### src/rtl/float_to_fixed_pipe.sv
// float_to_fixed_pipe: three-stage IEEE-754 single-precision to signed
// Q(FIXED_WIDTH-FRAC_BITS).FRAC_BITS converter.
// Stages: S1 decode, S2 align/round, S3 sign/saturate (output registers).
// A single global advance enable stalls all stages together. Bubbles stay in
// place as valid = 0.
module float_to_fixed_pipe #(
  parameter int FIXED_WIDTH = 16,
  parameter int FRAC_BITS   = 8
) (
  input  logic                   clk,
  input  logic                   rst,
  input  logic                   in_valid,
  output logic                   in_ready,
  input  logic [31:0]            in_data,
  input  logic                   in_round,
  output logic                   out_valid,
  input  logic                   out_ready,
  output logic [FIXED_WIDTH-1:0] out_data,
  output logic                   out_ovf,
  output logic                   out_nan,
  output logic                   out_inexact
);

  // Shift that takes the 24-bit significand to the output scale:
  // sh = e - 127 + FRAC_BITS - 23.
  localparam int SH_OFF = FRAC_BITS - 150;

  localparam logic [32:0] POS_LIM = 33'((64'd1 << (FIXED_WIDTH - 1)) - 64'd1);
  localparam logic [32:0] NEG_LIM = 33'(64'd1 << (FIXED_WIDTH - 1));
  localparam logic [FIXED_WIDTH-1:0] MAX_POS = {1'b0, {(FIXED_WIDTH-1){1'b1}}};
  localparam logic [FIXED_WIDTH-1:0] MAX_NEG = {1'b1, {(FIXED_WIDTH-1){1'b0}}};

  // Decoded sample held in S1.
  typedef struct packed {
    logic        sign;
    logic        zero;    // zero or denormal: magnitude forced to 0
    logic        denorm;  // flushed denormal, reported as inexact
    logic        inf;
    logic        nan;
    logic        rnd;     // 1 = round to nearest even, 0 = truncate
    logic [9:0]  sh;      // signed shift amount (two's complement)
    logic [23:0] sig;     // significand with hidden one
  } s1_t;

  // Aligned and rounded magnitude held in S2.
  typedef struct packed {
    logic        sign;
    logic        nan;
    logic        inf;
    logic        big;     // set bits were shifted past the 33-bit window
    logic [32:0] mag;
    logic        inexact;
  } s2_t;

  logic advance;
  logic s1_valid, s2_valid;
  s1_t  s1_q, s1_d;
  s2_t  s2_q, s2_d;

  logic [32:0]            mag_c;
  logic                   guard_c, sticky_c, big_c, inc_c;
  logic [47:0]            wide_c;
  logic [9:0]             nsh_c;
  logic                   pos_ovf, neg_ovf;
  logic [FIXED_WIDTH-1:0] mag_lo;
  logic [FIXED_WIDTH-1:0] s3_data;
  logic                   s3_ovf, s3_nan, s3_inexact;

  // The whole pipe moves when the output slot is empty or being drained.
  assign advance  = !out_valid || out_ready;
  assign in_ready = advance;

  // S1 decode of the incoming float.
  always_comb begin
    // NOTE: every always_comb output gets a default first so no path can leave
    // it unassigned and infer a latch.
    s1_d        = '0;
    s1_d.sign   = in_data[31];
    s1_d.zero   = (in_data[30:23] == 8'h00);
    s1_d.denorm = (in_data[30:23] == 8'h00) && (in_data[22:0] != 23'd0);
    s1_d.inf    = (in_data[30:23] == 8'hFF) && (in_data[22:0] == 23'd0);
    s1_d.nan    = (in_data[30:23] == 8'hFF) && (in_data[22:0] != 23'd0);
    s1_d.rnd    = in_round;
    s1_d.sh     = 10'(int'(in_data[30:23]) + SH_OFF);
    s1_d.sig    = {1'b1, in_data[22:0]};
  end

  // S2 alignment into a 33-bit window, guard/sticky extraction and rounding.
  always_comb begin
    mag_c    = '0;
    guard_c  = 1'b0;
    sticky_c = 1'b0;
    big_c    = 1'b0;
    wide_c   = '0;
    nsh_c    = '0;
    if (s1_q.zero) begin
      sticky_c = s1_q.denorm;
    end else if (!(s1_q.inf || s1_q.nan)) begin
      if (!s1_q.sh[9]) begin
        // Left shift: the significand top bit lands at 23+sh; past bit 32 the
        // magnitude cannot fit any legal output, so flag it instead of wrapping.
        if (s1_q.sh > 10'd9) big_c = 1'b1;
        else                 mag_c = 33'(s1_q.sig) << s1_q.sh[3:0];
      end else begin
        nsh_c = -s1_q.sh;
        if (nsh_c >= 10'd25) begin
          // Everything, including the first discarded bit position, is gone.
          sticky_c = |s1_q.sig;
        end else begin
          wide_c   = {s1_q.sig, 24'd0} >> nsh_c[4:0];
          mag_c    = 33'(wide_c[47:24]);
          guard_c  = wide_c[23];
          sticky_c = |wide_c[22:0];
        end
      end
    end
    inc_c          = s1_q.rnd && guard_c && (sticky_c || mag_c[0]);
    s2_d.sign      = s1_q.sign;
    s2_d.nan       = s1_q.nan;
    s2_d.inf       = s1_q.inf;
    s2_d.big       = big_c;
    s2_d.mag       = mag_c + 33'(inc_c);
    s2_d.inexact   = guard_c || sticky_c;
  end

  // S3 sign application and saturation.
  always_comb begin
    pos_ovf    = !s2_q.sign && (s2_q.inf || s2_q.big || (s2_q.mag > POS_LIM));
    neg_ovf    =  s2_q.sign && (s2_q.inf || s2_q.big || (s2_q.mag > NEG_LIM));
    mag_lo     = s2_q.mag[FIXED_WIDTH-1:0];
    s3_data    = s2_q.sign ? -mag_lo : mag_lo;
    s3_ovf     = 1'b0;
    s3_nan     = 1'b0;
    s3_inexact = s2_q.inexact;
    if (s2_q.nan) begin
      s3_data    = '0;
      s3_nan     = 1'b1;
      s3_inexact = 1'b0;
    end else if (pos_ovf) begin
      s3_data    = MAX_POS;
      s3_ovf     = 1'b1;
      s3_inexact = 1'b1;
    end else if (neg_ovf) begin
      s3_data    = MAX_NEG;
      s3_ovf     = 1'b1;
      s3_inexact = 1'b1;
    end
  end

  // Stage valid bits: cleared by reset, shifted on advance.
  always_ff @(posedge clk) begin
    // NOTE: sequential state uses non-blocking assignments so every register
    // samples the pre-edge values of the others.
    if (rst) begin
      s1_valid  <= 1'b0;
      s2_valid  <= 1'b0;
      out_valid <= 1'b0;
    end else if (advance) begin
      s1_valid  <= in_valid;
      s2_valid  <= s1_valid;
      out_valid <= s2_valid;
    end
  end

  // Internal payload registers, loaded only when a real sample moves in.
  always_ff @(posedge clk) begin
    // NOTE: payload is not reset; its valid bit already qualifies it, which
    // keeps the reset network on the control bits only.
    if (advance && in_valid) s1_q <= s1_d;
    if (advance && s1_valid) s2_q <= s2_d;
  end

  // Output registers: cleared by reset, updated when a sample enters S3.
  always_ff @(posedge clk) begin
    if (rst) begin
      out_data    <= '0;
      out_ovf     <= 1'b0;
      out_nan     <= 1'b0;
      out_inexact <= 1'b0;
    end else if (advance && s2_valid) begin
      out_data    <= s3_data;
      out_ovf     <= s3_ovf;
      out_nan     <= s3_nan;
      out_inexact <= s3_inexact;
    end
  end

endmodule

### config.mk
export PLATFORM = ihp-sg13g2
export DESIGN_NAME = float_to_fixed_pipe
export DESIGN_NICKNAME = d
export VERILOG_FILES = /design/src/rtl/float_to_fixed_pipe.sv
export SDC_FILE = /design/constraint.sdc
export NUM_CORES = 1
export LEC_CHECK = 0
export BUFFER_PORTS_ARGS = -buffer_cell sg13g2_buf_4
export CAP_MARGIN = 15
export CORE_MARGIN = 20
export CORE_UTILIZATION = 45
export CTS_CLUSTER_SIZE = 6
export DETAILED_ROUTE_END_ITERATION = 10
export SLEW_MARGIN = 0
export SYNTH_ARGS = -nofsm -noshare
export SYNTH_HDL_FRONTEND = slang
export SYNTH_SLANG_ARGS = --single-unit
### constraint.sdc
create_clock -name clk -period 3.8 [get_ports clk]
set_clock_uncertainty 0.2 [all_clocks]
set_input_delay 0.57 -clock clk [delete_from_list [all_inputs] [get_ports clk]]
set_output_delay 0.57 -clock clk [all_outputs]
set_load 0.02 [all_outputs]
Word-level counts from Yosys, hierarchy flattened. Index checks and enable logic that the tools add are counted.

Flip-flop bits (word level): 99. Input port bits: 37. Output and inout bits: 21. Logic and storage cells: 81.

Add/subtract/negate cells: 4. Magnitude comparators: 4. Eq/ne operators: 1. Shift operators: 2. Mux-type cells: 25. Reductions and logical operators: 24.

Operators with widths (number): two-way mux 33 bit (4); two-way mux 16 bit (4); right shift 48 x 5 -> 48 bit (1); adder 33 x 1 -> 33 bit (1); > comparator 33 x 15 -> 1 bit, second input constant (1); > comparator 33 x 16 -> 1 bit, second input constant (1); << shifter 24 x 4 -> 33 bit (1); two-way mux 24 bit (1); logical NOT 23 bit (1); nonzero test 23 bit (1); OR reduction 23 bit (1); two-way mux 1 bit (16); negator 16 bit (1); adder 9 x 9 -> 10 bit, second input constant (1); greater-or-equal comparator 10 x 5 -> 1 bit, second input constant (1); > comparator 10 x 4 -> 1 bit, second input constant (1); logical AND 1 bit (10); negator 10 bit (1); equality test 8 bit, second input constant (1); logical NOT 8 bit (1); logical OR 1 bit (7); OR reduction 3 bit (1); logical NOT 1 bit (2).

Depth between registers and ports, before layout. Gate-level depths: netlist of the first run.

Depth in word-level cells: 10. Depth in mapped cells: 16. Mapped depth without buffers: 9.

Least setup slack after synthesis of the first run. OpenSTA, ideal clock, no wires.

Kind: reg2reg. From: reg s1_q[24] in the netlist's numbering. To: reg s2_q[19] in the netlist's numbering. Library setup time: 0.118 ns. Data arrival time: 2.095 ns. Required time: 3.482 ns. Path slack: 1.387 ns. Stages on the path, launching flop included: 15. Buffers on the path: 5. Clock period less this slack: 2.413 ns. Path through: dfrbpq_1 > buf_8 > or3_1 > buf_1 > nand2_1 > buf_1 > mux4_1 > a221oi_1 > nand3b_1 > or3_1 > buf_1 > nor4_2 > buf_8 > mux2_1 > nand2_1.

Longest elaborated chain between the ends: 10. Elaborated cells between the ends (all ways): 23. Those cells by class: 2 x add/sub; 2 x order compare; 2 x shift; 13 x mux; 4 x reduce/logical.

RTL lines: start: declaration (RTL line 57) `s1_t s1_q, s1_d;`; start signal: assignment (RTL line 169) `if (advance && in_valid) s1_q <= s1_d;`; negator 10 bit (RTL line 105) `nsh_c = -s1_q.sh;`; right shift 48 x 5 -> 48 bit (RTL line 110) `wide_c = {s1_q.sig, 24'd0} >> nsh_c[4:0];`; OR reduction 23 bit (RTL line 113) `sticky_c = |wide_c[22:0];`; two-way mux 1 bit (RTL line 106) `if (nsh_c >= 10'd25) begin`; two-way mux 1 bit (RTL line 99) `if (!s1_q.sh[9]) begin`; two-way mux 1 bit (RTL line 98) `end else if (!(s1_q.inf || s1_q.nan)) begin`; two-way mux 1 bit (RTL line 96) `if (s1_q.zero) begin`; logical OR 1 bit (RTL line 117) `inc_c = s1_q.rnd && guard_c && (sticky_c || mag_c[0]);`; logical AND 1 bit (RTL line 117); adder 33 x 1 -> 33 bit * (RTL line 122) `s2_d.mag = mag_c + 33'(inc_c);`; end signal: assignment (RTL line 170) `if (advance && s1_valid) s2_q <= s2_d;`; end: declaration (RTL line 58) `s2_t s2_q, s2_d;`.

Mark *: on every way between the ends. The rest lies on a longest branch, timed or not. A chain may end at the register's enable or synchronous reset.

Worst setup path in the final report of the first run.
From: reg s1_q[25] in the netlist's numbering. To: reg s2_q[19] in the netlist's numbering.

The elaborated chain is that of the path after synthesis.

==> flow_metrics.env, run 1 <==
export IMPL_via_per_inst=6.72
export IMPL_synth_comb_area_leader="multiplexers"
export IMPL_synth_simple_area_share_pct=22.2
export IMPL_hold_depth=2
export IMPL_dp_hpwl_um=27800
export IMPL_drc=0
export IMPL_route_metal3_wl_um=16600
export IMPL_crit_top_cell="buf_1"
export IMPL_grt_pass1_wl_um=53500
export IMPL_finalCriticalPeriod_ns=3.26
export IMPL_path_cells="buf_2 > buf_2 > buf_1 > buf_1 > mux4_1 > mux4_1 > a221oi_1 > a21o_1 > or3_1 > nor4_2 > buf_1 > mux2_1 > nand2_1"
export IMPL_vias=7752
export IMPL_netlist_instances=974
export IMPL_reg2reg_depth=13
export IMPL_synth_mux_area_share_pct=23.6
export IMPL_ant_nets=0
export IMPL_required_ns=3.78
export IMPL_crit_path_max_incr_delay_ns=0.32
export IMPL_fin_nets=1179
export IMPL_clkTransAtPathRegs_ns=0.03
export IMPL_synth_avg_cell_area_um2=15.8
export IMPL_grt_pass1_vias=7968
export IMPL_layout_common_cells="102 x buf_1, 98 x dfrbpq_1, 98 x tiehi"
export IMPL_yosysUniqueCellTypes=34
export IMPL_cp_max_fo=8
export IMPL_yosysTopAreaCell="dfrbpq_1"
export IMPL_ys_ff_latch=98
export IMPL_diodes=0
export IMPL_top_layer_used="Metal5"
export IMPL_synth_area_leaders="dfrbpq_1 31%, mux4_1 12%, mux2_1 11%"
export IMPL_ys_seq_area_share_pct=31.2
export IMPL_stdcell_area_mm2=0.0176
export IMPL_cts_root_buffer_cell="buf_8"
export IMPL_firstDrtPassIters=4
export IMPL_die_h_um=225
export IMPL_worstSetupEndpointType="register"
export IMPL_cp_start_kind="register"
export IMPL_synth_top_area_share_pct=31.2
export IMPL_clock_fmax_mhz=307
export IMPL_cts_buffers=17
export IMPL_ios=58
export IMPL_die_x_um=225
export IMPL_wl_per_cell_um=30.0
export IMPL_total_leakage_power_nw=1080
export IMPL_setup_viol=0
export IMPL_synth_compound_area_share_pct=14.0
export IMPL_ctsResizeCount=0
export IMPL_syn_area_mm2=0.0154
export IMPL_final_common_cell="buf_1"
export IMPL_synth_ff_type="dfrbpq_1"
export IMPL_drive_above_1_share_pct=7.37
export IMPL_slew_violations=0
export IMPL_hp_class="reg2reg"
export IMPL_relSlewSlack_pct=80.9
export IMPL_hold_violations=0
export IMPL_clock_latency_ns=0.30
export IMPL_rsz0062_at_grt="no"
export IMPL_cap_violations=0
export IMPL_slowest_stage="nor4_2"
export IMPL_h_tree_depth=4
export IMPL_worstHoldStart="out_data[0]"
export IMPL_clock_sinks=98
export IMPL_syn_to_final_growth_pct=14.2
export IMPL_grt_use_total_pct=9.07
export IMPL_cts_hold_buf=0
export IMPL_antenna_found_initial=0
export IMPL_wirelength_um=34600
export IMPL_metal2_length_um=16000
export IMPL_dr_wl_metal4_um=1800
export IMPL_cts_setup_buffers=0
export IMPL_core_mm2=0.0334
export IMPL_n_tap_cell=0
export IMPL_crit_start="s1_q[25]"
export IMPL_ir_drop_v=0.00738
export IMPL_yosysWarningCount=1
export IMPL_port_buffers=57
export IMPL_drv_fanout=1
export IMPL_fp_row_count=48
export IMPL_fin_crit_sh_pct=85.7
export IMPL_synth_xor_area_share_pct=1.79
export IMPL_placed_area_mm2=0.0167
export IMPL_crit_arrival_ns=3.24
export IMPL_gp_congestion=0.530
export IMPL_cts_path_max_buffers=2
export IMPL_cellPowerDensity_mw_per_mm2=203
export IMPL_first_iter_violations=451
export IMPL_grt_overflow=0
export IMPL_power_total_w=0.00356
export IMPL_violations="max-fanout violations"
export IMPL_start_util_pct=46.0
export IMPL_worst_setup_path_type="reg2reg"
export IMPL_grt_max_degree=17
export IMPL_status="finished with violations"
export IMPL_r2r_start="s1_q[25]"
export IMPL_die_area_mm2=0.0506
export IMPL_finalSetupTns_ns=0
export IMPL_tightest_slew_ns=0.479
export IMPL_cts_tree="done"
-- kinds of logic (layout without fill, tap and decap cells) --
kind of cell / Yosys count / count (layout)
AO/OA/AOI/OAI: 201 / 201
buffers and inverters: 140 / 223
other: 1 / 98
XOR/XNOR: 19 / 19
AND/OR/NAND/NOR: 370 / 370
flip-flops: 98 / 98
multiplexers: 145 / 145
-- layer usage --
| metal | up-vias | GRT usage (%) |
|---|---|---|
| Metal1 | 3947 | - |
| Metal2 | 3522 | 20.5 |
| Metal3 | 267 | 15.6 |
| Metal5 | - | 0.0681 |
| Metal4 | 16 | 0.570 |
-- synth_stat cells, drive strengths merged (20+ instances only) --
cell type,count
buf,110
dfrbpq,98
mux2,95
nand2,91
o21ai,59
a21oi,51
mux4,50
nor2,47
nor3,47
nand3,37
a21o,35
inv,30
a22oi,29
a221oi,27
nand2b,25
nor4,22
and2,20
-- metrics by stage --
stage	setup WS [ns]	util [%]	hold slack, ns	instances
finish	0.542	52.5	0.0869	1154
floorplan	1.39	-	0.0623	1071
CTS	0.558	52.5	0.0906	1154
detailed placement	0.582	50.0	0.0820	1123
global route	0.356	52.5	0.108	1154
global placement	0.654	50.0	0.0787	1123
-- final cells by class --
type                            count  area [µm²]
Clock inverter                     14        76.2
Multi-Input combinational cell    735        9470
Clock buffer                       17         749
Sequential cell                    98        4800
Fill cell                        1942       15900
Inverter                           30         163
Timing Repair Buffer              162        1590
Tie cell                           98         711
-- worst paths after layout --
kind	to	slack (ns)
worst max-delay path	s2_q[19]	0.54
worst min-delay path	out_data[0]	0.09
worst max register to register	s2_q[19]	0.54
worst min register to register	out_data[0]	0.09
-- critical path, delay by kind of cell (launching register included) --
kind | cells | cell delay (ns)
compound gates | 2 | 0.32
buf+inv | 5 | 1.04
flops | 1 | 0.25
mux | 3 | 0.72
simple gates | 3 | 0.60
-- flip-flops by register name (all words and copies together), names as in the netlist --
name	flops
s1_valid	1
s2_q	22
out_data	16
s2_valid	1
out_nan	1
out_valid	1
mag_lo	16
out_inexact	1
out_ovf	1
s1_q	38
-- report_power, final --
part           switching, W  internal, W
combinational      0.000546     0.000468
sequential        0.0000557      0.00149
clock              0.000354     0.000642
total              0.000956      0.00260
No activity file was read; power rests on OpenSTA's default activity.
==> run 2, diff against run 1 <==
- BUFFER_PORTS_ARGS: -buffer_cell sg13g2_buf_4 -> -buffer_cell sg13g2_buf_2
- clock period: 3.8 -> 3.32 ns (I/O delays scaled with it)
==> run 2 against run 1 <==
- the flow still finishes with violations (max-fanout violations)
- sequential share of layout area increased by 0.20 points
- total power increased by 14%
- combinational power increased by 15%
- non-clock buffer count increased by 18
- core utilization decreased by 0.39 points
- worst hold slack got worse by 0.0049 ns
- first-iteration DRC count increased by 10%
- clock power increased by 14%
- clock-buffer cell count unchanged
- sequential power increased by 15%
- setup slack got worse by 0.21 ns
==> flow_metrics.env, run 2 (same netlist as run 1, synthesis figures left out) <==
export IMPL_status="finished with violations"
export IMPL_violations="max-fanout violations"
export IMPL_intPower_w=0.00298
export IMPL_grt_pass1_wl_um=54700
export IMPL_dp_hpwl_um=28300
export IMPL_dr_wl_metal4_um=1680
export IMPL_grt_pass1_vias=8137
export IMPL_cellPowerDensity_mw_per_mm2=234
export IMPL_finalCriticalPeriod_ns=2.99
export IMPL_grt_overflow=0
export IMPL_ant_nets=0
export IMPL_clkPwrFrac_pct=27.9
export IMPL_route_metal3_wl_um=16400
export IMPL_worst_setup_path_type="reg2reg"
export IMPL_placed_area_mm2=0.0166
export IMPL_hold_violations=0
export IMPL_drive_above_1_share_pct=7.59
export IMPL_ir_drop_v=0.0110
export IMPL_firstDrtPassIters=4
export IMPL_setup_viol=0
export IMPL_fin_crit_sh_pct=89.9
export IMPL_top_register="s1_q"
export IMPL_cts_tree="done"
export IMPL_fp_row_count=48
export IMPL_p_sw_share_pct=27.0
export IMPL_final_common_cell="buf_1"
export IMPL_crit_arrival_ns=2.97
export IMPL_cts_setup_buffers=0
export IMPL_top_regs="s1_q (38), s2_q (22)"
export IMPL_tightest_slew_ns=0.422
export IMPL_clkTransAtPathRegs_ns=0.03
export IMPL_syn_to_final_growth_pct=13.3
export IMPL_wl_per_cell_um=30.0
export IMPL_slew_violations=0
export IMPL_crit_start="s1_q[25]"
export IMPL_wirelength_um=35100
export IMPL_cts_hold_buf=0
export IMPL_path_cells="buf_1 > buf_1 > mux4_1 > inv_1 > mux4_1 > a221oi_1 > nand3b_1 > or3_1 > nor4_2 > buf_8 > buf_1 > mux2_1 > nand2_1"
export IMPL_first_iter_violations=496
export IMPL_via_per_inst=6.80
export IMPL_fin_nets=1197
export IMPL_total_leakage_power_nw=1090
export IMPL_layout_common_cells="116 x buf_1, 98 x dfrbpq_1, 98 x tiehi"
export IMPL_drc=0
export IMPL_worstSetupEndpointType="register"
export IMPL_power_switching_w=0.00110
export IMPL_relSlewSlack_pct=83.2
export IMPL_crit_path_max_incr_delay_ns=0.34
export IMPL_die_x_um=225
export IMPL_pwr_share_seq_pct=43.7
export IMPL_gp_congestion=0.532
export IMPL_cts_buffers=17
export IMPL_metal2_length_um=16900
export IMPL_r2r_start="s1_q[25]"
export IMPL_clock_sinks=98
export IMPL_p_comb_share_pct=28.4
export IMPL_clock_latency_ns=0.31
export IMPL_start_util_pct=46.0
export IMPL_antenna_found_initial=0
export IMPL_drv_fanout=1
export IMPL_cap_violations=0
export IMPL_fillCellCount=1926
export IMPL_ios=58
export IMPL_cts_path_max_buffers=2
export IMPL_largest_reg_flops=38
export IMPL_slowest_stage="a221oi_1"
export IMPL_vias=7969
export IMPL_multi_input_area_mm2=0.00947
export IMPL_ctsResizeCount=0
export IMPL_hp_class="reg2reg"
export IMPL_stdcell_area_mm2=0.0174
export IMPL_n_tap_cell=0
export IMPL_clock_fmax_mhz=335
export IMPL_die_h_um=225
export IMPL_die_area_mm2=0.0506
export IMPL_crit_top_cell="buf_1"
export IMPL_h_tree_depth=4
export IMPL_finalSetupTns_ns=0
export IMPL_worstHoldStart="out_data[14]"
export IMPL_cts_root_buffer_cell="buf_8"
export IMPL_grt_use_total_pct=9.21
export IMPL_port_buffers=57
export IMPL_final_core_util_pct=52.1
export IMPL_cp_max_fo=8
export IMPL_required_ns=3.31
export IMPL_rsz0062_at_grt="no"
export IMPL_grt_max_degree=17
export IMPL_diodes=0
export IMPL_cp_start_kind="register"
export IMPL_core_mm2=0.0334
export IMPL_regArea_mm2=0.00480
-- run 2: final timing paths --
path              cells after the start      endpoint  slack, ns
setup / recovery                     13      s2_q[19]       0.33
hold / removal                        2  out_data[14]       0.08
setup reg to reg                     13      s2_q[19]       0.33
hold reg to reg                       2  out_data[14]       0.08
-- run 2: power groups by stage --
stage / sequential, W / combinational [W] / clock, W
floorplan: 0.00175 / 0.000880 / 0
global placement: 0.00179 / 0.00112 / 0
detailed placement: 0.00179 / 0.00113 / 0
CTS: 0.00178 / 0.00114 / 0.00117
global route: 0.00179 / 0.00124 / 0.00121
finish: 0.00178 / 0.00116 / 0.00114
-- run 2: worst max-delay path, delay by kind of cell (launching register included) --
kind | cells | cell delay [ns]
AND/OR/NAND/NOR | 4 | 0.70
AO/OA/AOI/OAI | 1 | 0.34
flip-flops | 1 | 0.27
buffers and inverters | 5 | 0.73
multiplexers | 3 | 0.62
-- run 2: area by class of cell --
type,count,share of cell area (%)
Clock inverter,14,0.437
Multi-Input combinational cell,735,54.3
Inverter,30,0.937
Timing Repair Buffer,180,8.41
Sequential cell,98,27.5
Clock buffer,17,4.30
Tie cell,98,4.08
-- run 2: metrics by stage --
stage | hold slack, ns | setup slack [ns] | instances | total power, W
2_1_floorplan | 0.0623 | 0.907 | 1071 | 0.00263
6_report | 0.0820 | 0.335 | 1172 | 0.00408
3_3_place_gp | 0.0751 | 0.340 | 1139 | 0.00291
3_5_place_dp | 0.0771 | 0.265 | 1139 | 0.00292
4_1_cts | 0.0856 | 0.249 | 1170 | 0.00408
5_1_grt | 0.103 | 0.178 | 1172 | 0.00424
-- run 2: per-layer routing --
metal	share of wire, %	vias up	global-route usage (%)
Metal2	48	3695	21.8
Metal3	47	280	15.5
Metal1	-	3982	-
Metal4	4.8	12	0.250
Metal5	0.34	-	0
==> run 3, diff against run 2 <==
- CTS_BUF_LIST: unset -> sg13g2_buf_16
- RECOVER_POWER: unset -> 50
==> run 3 against run 2 <==
- the run still ends with max-fanout violations unresolved
- worst hold slack got worse by 0.0030 ns
- flip-flop and latch count did not move
- design area shrank 0.28%
- routed wire length rose by 0.32%
- sequential share of layout area rose by 0.078 points
- maximum frequency fell by 4.3%
- core utilization shrank 0.15 points
- register-to-register slack got worse by 0.13 ns
- total power grew 0.37%
- die area unchanged
- non-clock buffer count decreased by 2
- largest cell class unchanged
- largest power group unchanged
==> flow_metrics.env, run 3 (same netlist as run 1, synthesis figures left out) <==
export IMPL_clkTransAtPathRegs_ns=0.03
export IMPL_ant_nets=0
export IMPL_dp_hpwl_um=28300
export IMPL_port_buffers=57
export IMPL_grt_max_degree=17
export IMPL_worstSetupEndpointType="register"
export IMPL_die_h_um=225
export IMPL_drc=0
export IMPL_finalSetupTns_ns=0
export IMPL_clock_sinks=98
export IMPL_cts_path_max_buffers=2
export IMPL_fp_row_count=48
export IMPL_syn_to_final_growth_pct=13.0
export IMPL_drive_above_1_share_pct=5.64
export IMPL_grt_pass1_wl_um=54600
export IMPL_fin_nets=1195
export IMPL_die_x_um=225
export IMPL_crit_path_max_incr_delay_ns=0.41
export IMPL_status="finished with violations"
export IMPL_fin_crit_sh_pct=94.0
export IMPL_wl_per_cell_um=30.1
export IMPL_first_iter_violations=483
export IMPL_dr_wl_metal4_um=1850
export IMPL_top_regs="s1_q (38), s2_q (22)"
export IMPL_final_common_cell="buf_1"
export IMPL_cellPowerDensity_mw_per_mm2=235
export IMPL_metal2_length_um=16900
export IMPL_cp_start_kind="register"
export IMPL_drv_fanout=1
export IMPL_fillCellCount=1934
export IMPL_route_metal3_wl_um=16400
export IMPL_path_cells="buf_1 > buf_1 > mux4_1 > inv_1 > mux4_1 > a221oi_1 > nand3b_1 > or3_1 > nor4_2 > buf_1 > nand2b_1 > nand3_1"
export IMPL_diodes=0
export IMPL_cap_violations=0
export IMPL_core_mm2=0.0334
export IMPL_layout_common_cells="137 x buf_1, 98 x dfrbpq_1, 98 x tiehi"
export IMPL_crit_top_cell="buf_1"
export IMPL_grt_use_total_pct=9.19
export IMPL_required_ns=3.22
export IMPL_ir_drop_v=0.0108
export IMPL_ios=58
export IMPL_cts_hold_buf=0
export IMPL_rsz0062_at_grt="no"
export IMPL_tightest_slew_ns=0.425
export IMPL_ctsResizeCount=0
export IMPL_violations="max-fanout violations"
export IMPL_slew_violations=0
export IMPL_n_tap_cell=0
export IMPL_grt_pass1_vias=8122
export IMPL_cp_max_fo=8
export IMPL_hp_class="reg2reg"
export IMPL_hold_violations=0
export IMPL_grt_overflow=0
export IMPL_firstDrtPassIters=4
export IMPL_top_register="s1_q"
export IMPL_setup_viol=0
export IMPL_clock_fmax_mhz=321
export IMPL_h_tree_depth=4
export IMPL_worst_setup_path_type="reg2reg"
export IMPL_cts_tree="done"
export IMPL_total_leakage_power_nw=1090
export IMPL_antenna_found_initial=0
export IMPL_largest_reg_flops=38
export IMPL_cts_buffers=17
export IMPL_power_total_w=0.00409
export IMPL_relSlewSlack_pct=83.0
export IMPL_start_util_pct=46.0
export IMPL_cts_setup_buffers=0
export IMPL_slowest_stage="nor4_2"
export IMPL_finalCriticalPeriod_ns=3.12
export IMPL_cts_root_buffer_cell="buf_16"
export IMPL_wirelength_um=35200
export IMPL_vias=7992
export IMPL_gp_congestion=0.532
export IMPL_clock_latency_ns=0.22
export IMPL_die_area_mm2=0.0506
export IMPL_crit_arrival_ns=3.02
export IMPL_via_per_inst=6.83
run 3: changes by cell type in the layout (fill, tap and decap cells not counted), sizes merged:
cell | previous run | this run
buf | 197 | 195
run 3: area by class of cell:
cell class	instances	area, µm²	area share, %
multi-input combinational	735	9470	54.5
sequential	98	4800	27.6
timing repair buffer	178	1400	8.03
clock buffer	17	771	4.44
tie	98	711	4.09
inverter	30	163	0.939
clock inverter	14	76.2	0.438
run 3: critical path: cells and delay by family (launching register included):
kind,cells,cell delay [ns]
DFF,1,0.27
AOI/OAI and AO/OA,1,0.34
buffers and inverters,4,0.70
muxes,2,0.47
and+or+nand+nor,5,1.02
run 3: routing by layer:
| layer | track usage [%] | share of wire (%) | vias to the layer above |
|---|---|---|---|
| Metal5 | 0 | 0.28 | - |
| Metal4 | 0.173 | 5.3 | 12 |
| Metal3 | 15.5 | 47 | 304 |
| Metal2 | 21.8 | 48 | 3697 |
| Metal1 | - | - | 3979 |
run 3: metrics by stage:
stage | cell area, µm² | hold WS [ns] | cells | utilization, % | setup WS [ns]
after CTS | 17400 | 0.0846 | 1170 | 52.1 | 0.249
after floorplan | 16100 | 0.0623 | 1071 | - | 0.907
after global routing | 17400 | 0.0998 | 1170 | 52.0 | 0.0194
after global placement | 16600 | 0.0751 | 1139 | 49.6 | 0.340
after detailed placement | 16600 | 0.0771 | 1139 | 49.6 | 0.265
final | 17400 | 0.0790 | 1170 | 52.0 | 0.200
run 3: final timing paths:
check / cells past startpoint / slack (ns) / endpoint / from
max reg2reg: 12 / 0.20 / s2_q[20] / s1_q[25]
min reg2reg: 2 / 0.08 / out_data[14] / out_data[14]
max: 12 / 0.20 / s2_q[20] / s1_q[25]
min: 2 / 0.08 / out_data[14] / out_data[14]
run 3: power by group:
part	switching, W	internal [W]
clock	0.000401	0.000752
sequential	0.0000692	0.00171
combinational	0.000629	0.000527
total	0.00110	0.00299
